**src/rtl/counter_driver.sv**
```systemverilog
// Command-side controller for the loadable 3-to-13 up/down counter.
// Accepts jump/walk move requests, steers load/ud/din and reports the outcome.
module counter_driver #(
    parameter int TIMEOUT = 15
) (
    input  logic       clock,
    input  logic       reset,
    input  logic       req_valid,
    output logic       req_ready,
    input  logic       req_mode,
    input  logic [3:0] req_target,
    input  logic [3:0] count,
    output logic       load,
    output logic       ud,
    output logic [3:0] din,
    output logic       resp_valid,
    output logic       resp_error,
    output logic [3:0] resp_count
);

    localparam int TW = $clog2(TIMEOUT + 1);
    localparam logic [TW-1:0] TMO_LAST = TW'(TIMEOUT - 1);

    typedef enum logic [2:0] {
        IDLE  = 3'd0,
        LOAD  = 3'd1,
        CHECK = 3'd2,
        STEP  = 3'd3,
        RESP  = 3'd4
    } state_t;

    state_t          state_reg;
    logic [3:0]      park_reg;
    logic [3:0]      tgt_reg;
    logic [3:0]      exp_reg;
    logic            dir_reg;
    logic [TW-1:0]   tmo_reg;
    logic            load_reg;
    logic [3:0]      din_reg;
    logic            ready_reg;
    logic            resp_valid_reg;
    logic            resp_error_reg;
    logic [3:0]      resp_count_reg;

    logic            hit;
    logic            target_in_range;
    logic            walk_up;
    logic [3:0]      load_exp;

    assign hit             = (count == tgt_reg);
    assign target_in_range = (req_target >= 4'd3) && (req_target <= 4'd13);
    assign walk_up         = (req_target > count);
    // The counter clamps loads below its range to its top value.
    assign load_exp        = (tgt_reg < 4'd3) ? 4'd13 : tgt_reg;

    // While walking, load must react in the same cycle count reaches the target.
    assign load       = (state_reg == STEP) ? hit     : load_reg;
    assign din        = (state_reg == STEP) ? tgt_reg : din_reg;
    assign ud         = dir_reg;
    assign req_ready  = ready_reg;
    assign resp_valid = resp_valid_reg;
    assign resp_error = resp_error_reg;
    assign resp_count = resp_count_reg;

    always_ff @(posedge clock or negedge reset) begin
        if (!reset) begin
            state_reg      <= IDLE;
            park_reg       <= 4'd13;
            tgt_reg        <= 4'd0;
            exp_reg        <= 4'd0;
            dir_reg        <= 1'b0;
            tmo_reg        <= '0;
            load_reg       <= 1'b1;
            din_reg        <= 4'd13;
            ready_reg      <= 1'b1;
            resp_valid_reg <= 1'b0;
            resp_error_reg <= 1'b0;
            resp_count_reg <= 4'd0;
        end else begin
            resp_valid_reg <= 1'b0;
            case (state_reg)
                IDLE: begin
                    if (req_valid && ready_reg) begin
                        tgt_reg   <= req_target;
                        ready_reg <= 1'b0;
                        if (!req_mode) begin
                            state_reg <= LOAD;
                            load_reg  <= 1'b1;
                            din_reg   <= req_target;
                        end else if (target_in_range) begin
                            state_reg <= STEP;
                            dir_reg   <= walk_up;
                            tmo_reg   <= '0;
                        end else begin
                            state_reg      <= RESP;
                            resp_valid_reg <= 1'b1;
                            resp_error_reg <= 1'b1;
                            resp_count_reg <= count;
                            park_reg       <= count;
                            din_reg        <= count;
                        end
                    end
                end
                LOAD: begin
                    exp_reg   <= load_exp;
                    din_reg   <= load_exp;
                    state_reg <= CHECK;
                end
                CHECK: begin
                    state_reg      <= RESP;
                    resp_valid_reg <= 1'b1;
                    resp_count_reg <= count;
                    resp_error_reg <= (count != exp_reg);
                    if (count != exp_reg) begin
                        park_reg <= count;
                        din_reg  <= count;
                    end else begin
                        park_reg <= exp_reg;
                        din_reg  <= exp_reg;
                    end
                end
                STEP: begin
                    if (hit || (tmo_reg == TMO_LAST)) begin
                        state_reg      <= RESP;
                        dir_reg        <= 1'b0;
                        load_reg       <= 1'b1;
                        resp_valid_reg <= 1'b1;
                        resp_error_reg <= !hit;
                        resp_count_reg <= count;
                        park_reg       <= count;
                        din_reg        <= count;
                    end else begin
                        tmo_reg <= tmo_reg + 1'b1;
                    end
                end
                RESP: begin
                    state_reg      <= IDLE;
                    ready_reg      <= 1'b1;
                    resp_error_reg <= 1'b0;
                    din_reg        <= park_reg;
                end
                default: begin
                    state_reg <= IDLE;
                    ready_reg <= 1'b1;
                    load_reg  <= 1'b1;
                    din_reg   <= park_reg;
                    dir_reg   <= 1'b0;
                end
            endcase
        end
    end

endmodule
```
**config.mk**
```make
export PLATFORM = ihp-sg13g2
export DESIGN_NAME = counter_driver
export DESIGN_NICKNAME = d
export VERILOG_FILES = /design/src/rtl/counter_driver.sv
export SDC_FILE = /design/constraint.sdc
export NUM_CORES = 1
export LEC_CHECK = 0
export ABC_CLOCK_PERIOD_IN_PS = 2800
export BUFFER_PORTS_ARGS = -buffer_cell sg13g2_buf_2
export CORE_ASPECT_RATIO = 0.9
export CORE_UTILIZATION = 50
export DETAILED_ROUTE_END_ITERATION = 10
export GPL_TIMING_DRIVEN = 0
export PLACE_DENSITY = 0.7
export SLEW_MARGIN = 20
export SYNTH_ARGS = -nofsm -noshare
export SYNTH_HDL_FRONTEND = slang
export SYNTH_SLANG_ARGS = --single-unit
```
**constraint.sdc**
```tcl
create_clock -name clock -period 2.8 [get_ports clock]
set_input_delay 0.28 -clock clock [delete_from_list [all_inputs] [get_ports clock]]
set_output_delay 0.28 -clock clock [all_outputs]
set_load 0.02 [all_outputs]
```
After elaboration in Yosys (flattened, before gate mapping) --
Cells that the tools add are included.
Operators by class: add/subtract/negate cells 1, $lt $le $gt $ge 4, eq/ne operators 15, muxes and demuxes 44, bitwise logic cells 2, reduce and logical (&&, ||, !) cells 19
Operators with widths (count):
- $mux 4 | 13
- $pmux 4 s3 | 2
- $reduce_and 5->1 | 4
- $mux 1 | 17
- $pmux 4 s4 | 1
- $mux 3 | 4
- $ne 2x2->1 const B | 6
- $pmux 3 s4 | 1
- $pmux 1 s3 | 3
- $pmux 4 s2 | 1
- $eq 3x2->1 const B | 2
- $reduce_and 2->1 | 3
- $reduce_or 3->1 | 2
- $add 4x1->4 const B | 1
- $eq 4x4->1 | 1
- $eq 4x4->1 const B | 1
- $ge 4x2->1 const B | 1
- $gt 4x4->1 | 1
- $le 4x4->1 const B | 1
- $lt 4x2->1 const B | 1
- $ne 4x4->1 | 1
- $pmux 1 s4 | 1
- $reduce_and 4->1 | 1
- $reduce_bool 4->1 | 1
- other kinds (13) | 15
Storage, ports and cells: flip-flop bits (word level) 32, input port bits 12, output and inout port bits 13, word-level logic and storage cells 97

Logic depth before layout (Yosys ltp) --
Gate-level depths: netlist (run 1).
word-level depth 6, mapped depth 7, mapped depth without buffers 5

Worst setup path after synthesis (run 1) --
OpenSTA, ideal clock, no wires.
kind input-to-reg, from in count[0], to reg resp_count_reg[0] (netlist: resp_count[0]), setup time 0.122 ns, arrival time 1.048 ns, required time 2.678 ns, setup slack 1.630 ns, cell stages on the path 6, path buffers 1, cell sequence xnor2_1 -> nand4_1 -> nand2_2 -> and3_1 -> buf_4 -> mux2_1
On the way: cells in the longest elaborated chain, start to end 4, elaborated cells between the ends (all ways) 9, those cells by class eq/ne (2); mux (5); reduce/logical (2)
RTL lines:
- start: declaration | line 12 | input logic [3:0] count,
- $eq 4x4->1 or $mux 4 (tied branches) | line 50, 90
- $logic_or 1x1->1 or $mux 4 (tied branches) | line 123, 86
- $ne 2x1->1 (no line) or $mux 4 (tied branches)
- $reduce_and 5->1 (no line) or $pmux 4 s3 (tied branches)
- end signal: assignment | line 98 | resp_count_reg <= count;
- end signal: assignment | line 112 | resp_count_reg <= count;
- end signal: assignment | line 129 | resp_count_reg <= count;
- end: declaration | line 43 | logic [3:0] resp_count_reg;
Parallel ways exist; a longest one is shown, timed or not. The select of a mux whose other input is x is not followed. A chain may end at the register's enable or synchronous reset.

Final worst setup path (run 1) --
from reg state_reg[0], to out din[1]
On the way: cells in the longest elaborated chain, start to end 2
RTL lines:
- start: declaration | line 32 | state_t state_reg;
- start signal: assignment | line 67 | state_reg <= IDLE;
- start signal: assignment | line 87 | state_reg <= LOAD;
- start signal: assignment | line 91 | state_reg <= STEP;
- $eq 3x2->1 | line 58 | assign din = (state_reg == STEP) ? tgt_reg : din_reg;
- $mux 4 | line 58
- end: declaration | line 15 | output logic [3:0] din,
No other way between the ends.

==> impl_results.md, run 1 <==
- Top Ports: 25
- Routed WL: 5830 microns
- Fraction of layout cells with a size suffix above 1: 17.1%
- RSZ-0062 raised after global routing: no
- Post-synth cell types: 28
- CTS clock-pin slew for the worst setup and hold paths: 0.04 ns
- Slew @ Worst Pin: 0.330 ns
- Metal3 WL: 2870 microns
- Wire length per cell: 25.5 microns
- Routed length on Metal2: 2700 microns
- FF+latch count, synth: 30
- Die height: 109 microns
- Root Buffer: buf_4
- Core area: 5890 sq um
- Synth warn: 1
- Worst Setup Start Kind: flip-flop
- Cell Area, Synth: 3060 sq um
- Die width: 118 microns
- Hold_ws: 0.287 ns
- RR Startpoint: tgt_reg[0]
- # DRC: 0
- Initial antenna violation count: 0
- Slew HR: 86.8%
- Starting Density: 52.0%
- Clock tree from TritonCTS: built
- Hold EP: tgt_reg[0]
- Largest net degree at the start of global routing: 9
- I/O Buffers: 24
- Leak: 169 nW
- # clock sinks: 30
- Clk Latency, worst-skew pair: 0.22 ns
- Fin nets: 240
- Crit-path max FO: 8
- Vias in the first global route: 1,558
- Post-layout instance area: 3490 sq um
- First-pass GRT wire length: 9680 microns
- Post-layout util: 59.3%
- Syn Area/Cell: 16.7 sq um
- Multi-input logic area: 1440 sq um
- Hold depth: 2
- Total grt overflow: 0
- Sequential standard cell area: 1470 sq um
- Final hold vios: 0
- Max-fanout violation count: 0
- Drt via density: 6.35
- Cell Pwr Density: 534 nW/um^2
- Fmax: 598 MHz
- ANT cells: 0
- Site Rows: 19
- Fin crit share: 59.7%
- Worst VDD drop: 6.59 mV
- Total Routing Usage GR: 6.95%
- Minimum clock period after layout: 1.67 ns
- Hold Crit Class: in -> reg
- Maximum clock path buffer count: 2
- Hold Buf Count CTS: 0
- First-pass DRT Iterations: 4
- Die area: 12,800 sq um
- Clk_skew: 0.00500 ns
- Sequential area share after synthesis: 48.0%
- Critical Path AT: 1.39 ns
- Cell depth of the worst flop-to-flop path: 6
- Synthesized Nets: 195
- Count of antenna-violating nets left after detailed routing: 0
- Data required, critical path: 2.52 ns
- Hold Startpoint: req_target[0]
- Final Power: 1.87 mW
- H-tree depth: 3
- FF-to-FF End: din_reg[3]
- CP endpoint kind: output port
- Cts repair resizes: 0
- Max-slew violation count: 0
- Metal4 wire len: 257 microns
- Hpwl dp: 4470 microns
- Final Setup Violations: 0
- Max Cap Viol: 0
- Setup bufs post-CTS: 0
- Setup slack, reg-to-reg: 1.26 ns
- Post-placement cell area: 3350 sq um
- Status: finished, final reports clean
- RD Place Congestion: 0.476
- Initial drt markers: 91
- TAP cells: 0
- TritonCTS buffer count: 9
- Cells after Synth: 183
- Top routing layer used: Metal4
- Setup TNS: 0 ns
- Critical setup path kind: reg -> out
- DR vias: 1,447
- FILL cells: 322
- Area grow syn2layout: 14.1%
-- logic make-up after synthesis --
logic type,share of synthesized area (%)
buf+inv,4.86
simple gates,19.7
compound gates,14.2
flops,48.0
mux,9.48
xor+xnor,3.79
-- worst max-delay path: stages, from the launching register on --
cell and delay, ns:
dfrbpq_1 0.19, buf_8 0.07, buf_1 0.15, nand3b_1 0.21, buf_1 0.13, buf_1 0.15, mux2_1 0.17, buf_2 0.10
-- how the worst max path moves through the flow --
stage	to	start	slack [ns]
floorplan	resp_count[0]	count[0]	1.63
global placement	din_reg[3]	count[0]	1.26
detailed placement	din_reg[1]	count[3]	1.19
CTS	din[1]	state_reg[0]	1.11
global route	din[1]	state_reg[0]	0.98
finish	din[1]	state_reg[0]	1.13
-- per-stage QoR --
stage                     worst slack (ns)  std cells
final                                 1.13        228
after global routing                 0.976        228
after CTS                             1.11        228
after detailed placement              1.19        217
after global placement                1.26        207
after floorplan                       1.63        183
-- cells in the final DEF, fill, tap and decap left out, drive strengths merged --
cell type / instances
buf: 49
dfrbpq: 30
nor2: 16
mux2: 16
o21ai: 15
nand2: 15
inv: 14
a21oi: 12
nand3: 8
and2: 7
a22oi: 6
a21o: 6
nor2b: 6
nand2b: 5
xnor2: 4
xor2: 4
nand4: 3
nor3: 3
a221oi: 3
nand3b: 2
and3: 2
or3: 1
nor4: 1
-- report_power, final --
part | internal, mW | switching [mW] | total (mW)
combinational | 0.337 | 0.351 | 0.688
clock | 0.119 | 0.100 | 0.219
sequential | 0.860 | 0.0997 | 0.960
-- cells in the mapped netlist --
cell type  number  area [sq um]
a21o_1          6          76.2
a21oi_1        11          99.8
a21oi_2         1          14.5
a221oi_1        3          43.5
a22oi_1         6          65.1
and2_1          7          63.5
and3_1          2          25.4
buf_1           3          21.8
buf_4           1          14.5
buf_8           2          47.2
dfrbpq_1       30          1470
inv_1          12          65.3
mux2_1         16           290
nand2_1        14           102
nand2_2         1          10.9
nand2b_1        5          45.4
nand3_1         8          72.6
nand3b_1        2          25.4
nand4_1         3          32.7
nor2_1         16           116
nor2b_1         5          45.4
nor2b_2         1          12.7
nor3_1          3          27.2
nor4_1          1          10.9
o21ai_1        15           136
or3_1           1          12.7
xnor2_1         4          58.1
xor2_1          4          58.1
-- layer usage --
metal	vias to the layer above	GRT usage, %
Metal5	-	0
Metal4	0	0.294
Metal3	43	12.2
Metal2	656	15.7
Metal1	748	-
-- cell type report --
| type | instances | area share (%) |
|---|---|---|
| Sequential cell | 30 | 42.1 |
| Multi-Input combinational cell | 135 | 41.3 |
| Timing Repair Buffer | 34 | 8.31 |
| Clock buffer | 9 | 3.74 |
| Buffer | 6 | 2.39 |
| Inverter | 12 | 1.87 |
| Clock inverter | 2 | 0.312 |
(Power assumes the default switching activity.)
==> run 2, diff against run 1 <==
--- a/config.mk
+++ b/config.mk
@@ -5,13 +5,13 @@
 export SDC_FILE = /design/constraint.sdc
 export NUM_CORES = 1
 export LEC_CHECK = 0
-export ABC_CLOCK_PERIOD_IN_PS = 2800
+export ABC_CLOCK_PERIOD_IN_PS = 1400
 export BUFFER_PORTS_ARGS = -buffer_cell sg13g2_buf_2
 export CORE_ASPECT_RATIO = 0.9
 export CORE_UTILIZATION = 50
 export DETAILED_ROUTE_END_ITERATION = 10
 export GPL_TIMING_DRIVEN = 0
-export PLACE_DENSITY = 0.7
+export PLACE_DENSITY = 0.73
 export SLEW_MARGIN = 20
 export SYNTH_ARGS = -nofsm -noshare
 export SYNTH_HDL_FRONTEND = slang
==> constraint.sdc (replaced) <==
create_clock -name clock -period 1.4 [get_ports clock]
set_input_delay 0.14 -clock clock [delete_from_list [all_inputs] [get_ports clock]]
set_output_delay 0.14 -clock clock [all_outputs]
set_load 0.02 [all_outputs]
==> run 2 against run 1 <==
Combinational power is 100% higher. Routed wire length increased by 3.6%. Sequential power is 100% higher. Cell count increased by 2.2%. Critical path type is now reg -> reg.
==> impl_results.md, run 2 (synthesis results as in run 1) <==
- Status: finished, final reports clean
- Cells after DPL: 217
- Minimum clock period after layout: 1.36 ns
- Metal3 WL: 2620 microns
- # clock sinks: 30
- First-pass DRT Iterations: 4
- DR vias: 1,468
- Clock tree from TritonCTS: built
- Root Buffer: buf_4
- Setup TNS: 0 ns
- Hold Buf Count CTS: 0
- H-tree depth: 3
- Fmax: 736 MHz
- Post-Layout Cell Count: 233
- Starting Density: 52.0%
- Post-layout util: 60.7%
- Routed length on Metal2: 3110 microns
- Initial antenna violation count: 0
- Top Ports: 25
- Clk_skew: 0.00413 ns
- Hpwl dp: 4500 microns
- Hold Startpoint: req_target[0]
- Commonest cells after routing, fill and taps aside: dfrbpq_1 (28), buf_2 (26), nor2_1 (16), mux2_1 (16), o21ai_1 (15)
- # DRC: 0
- Fraction of layout cells with a size suffix above 1: 20.2%
- FF-to-FF End: din_reg[3]
- RD Place Congestion: 0.472
- Fin crit share: 97.0%
- Max Cap Viol: 0
- ANT cells: 0
- Die height: 109 microns
- Total Routing Usage GR: 6.84%
- Core area: 5890 sq um
- Worst Setup Start Kind: flip-flop
- Routed WL: 6040 microns
- Die width: 118 microns
- Area grow syn2layout: 16.8%
- Hold Crit Class: in -> reg
- CP endpoint kind: flip-flop
- Hold_ws: 0.144 ns
- Drt via density: 6.30
- I/O Buffers: 24
- Vias in the first global route: 1,506
- Crit-path max FO: 8
- Count of antenna-violating nets left after detailed routing: 0
- Cell Pwr Density: 1050 nW/um^2
- Crit path from: tgt_reg[2]
- Critical Path AT: 1.46 ns
- Clk Latency, worst-skew pair: 0.23 ns
- Setup slack, reg-to-reg: 0.04 ns
- Initial drt markers: 160
- First-pass GRT wire length: 9450 microns
- TritonCTS buffer count: 9
- Max-slew violation count: 0
- Slew HR: 88.9%
- Metal4 wire len: 308 microns
- Slew @ Worst Pin: 0.279 ns
- Critical setup path kind: reg -> reg
- Site Rows: 19
- Largest net degree at the start of global routing: 9
- TAP cells: 0
- Maximum clock path buffer count: 2
- Wire length per cell: 25.9 microns
- RR Startpoint: tgt_reg[2]
- Data required, critical path: 1.51 ns
- Cell depth of the worst flop-to-flop path: 6
- Total grt overflow: 0
- Max-fanout violation count: 0
- Final Power: 3.77 mW
- Final Setup Violations: 0
- Fin nets: 245
- Leak: 163 nW
- Worst VDD drop: 6.66 mV
- Die area: 12,800 sq um
- Most common library cell in the layout ignoring fill and taps: dfrbpq_1
- Crit path to: din_reg[3]
- Final hold vios: 0
- CTS clock-pin slew for the worst setup and hold paths: 0.04 ns
==> run 2: power breakdown <==
part | internal [mW] | switching (mW) | total [mW]
Sequential | 1.73 | 0.191 | 1.92
Combinational | 0.710 | 0.705 | 1.41
Clock | 0.238 | 0.202 | 0.440
==> run 2: stage by stage <==
| step | worst slack [ns] | cell area (sq um) |
|---|---|---|
| after floorplan | 0.264 | 3060 |
| after global placement | 0.111 | 3280 |
| after detailed placement | -0.0620 | 3350 |
| after CTS | 0.0305 | 3520 |
| after global routing | -0.0415 | 3580 |
| final | 0.0419 | 3580 |
==> run 2: layout make-up <==
| type | count | area (sq um) |
|---|---|---|
| flip-flops and latches | 30 | 1470 |
| clock inverters | 2 | 10.9 |
| fillers | 329 | 2320 |
| multi-input cells | 135 | 1440 |
| plain buffers | 6 | 85.3 |
| inverters | 12 | 65.3 |
| repair buffers | 39 | 367 |
| clock buffers | 9 | 131 |
==> run 2: worst min path at each step <==
stage,to,slack (ns),depth (start not counted)
floorplan,din_reg[0],0.24,0
global placement,tmo_reg[3],0.28,1
detailed placement,resp_error,0.29,2
CTS,tgt_reg[0],0.13,2
global route,tgt_reg[1],0.12,2
finish,tgt_reg[0],0.14,2
==> run 2: critical path: stages, from the launching register on <==
cell	delay, ns
dfrbpq_1	0.25
xnor2_1	0.15
nand4_1	0.24
nand2_2	0.09
buf_8	0.10
nand3_1	0.21
mux2_1	0.20
==> run 2: metal layers <==
| metal | vias to the layer above | part of all wire, % | GRT usage [%] |
|---|---|---|---|
| Metal5 | - | 0 | 0 |
| Metal4 | 0 | 5.1 | 0 |
| Metal3 | 52 | 43 | 11.2 |
| Metal2 | 656 | 52 | 16.8 |
| Metal1 | 760 | - | - |
==> run 2: timing repair <==
item | 4_1_cts | 5_1_grt
setup buffers | 3 | 2
cloned | 0 | 0
endpoints found under the setup margin | 15 | 15
pin swaps | 1 | 2
resized for setup | 4 | 9
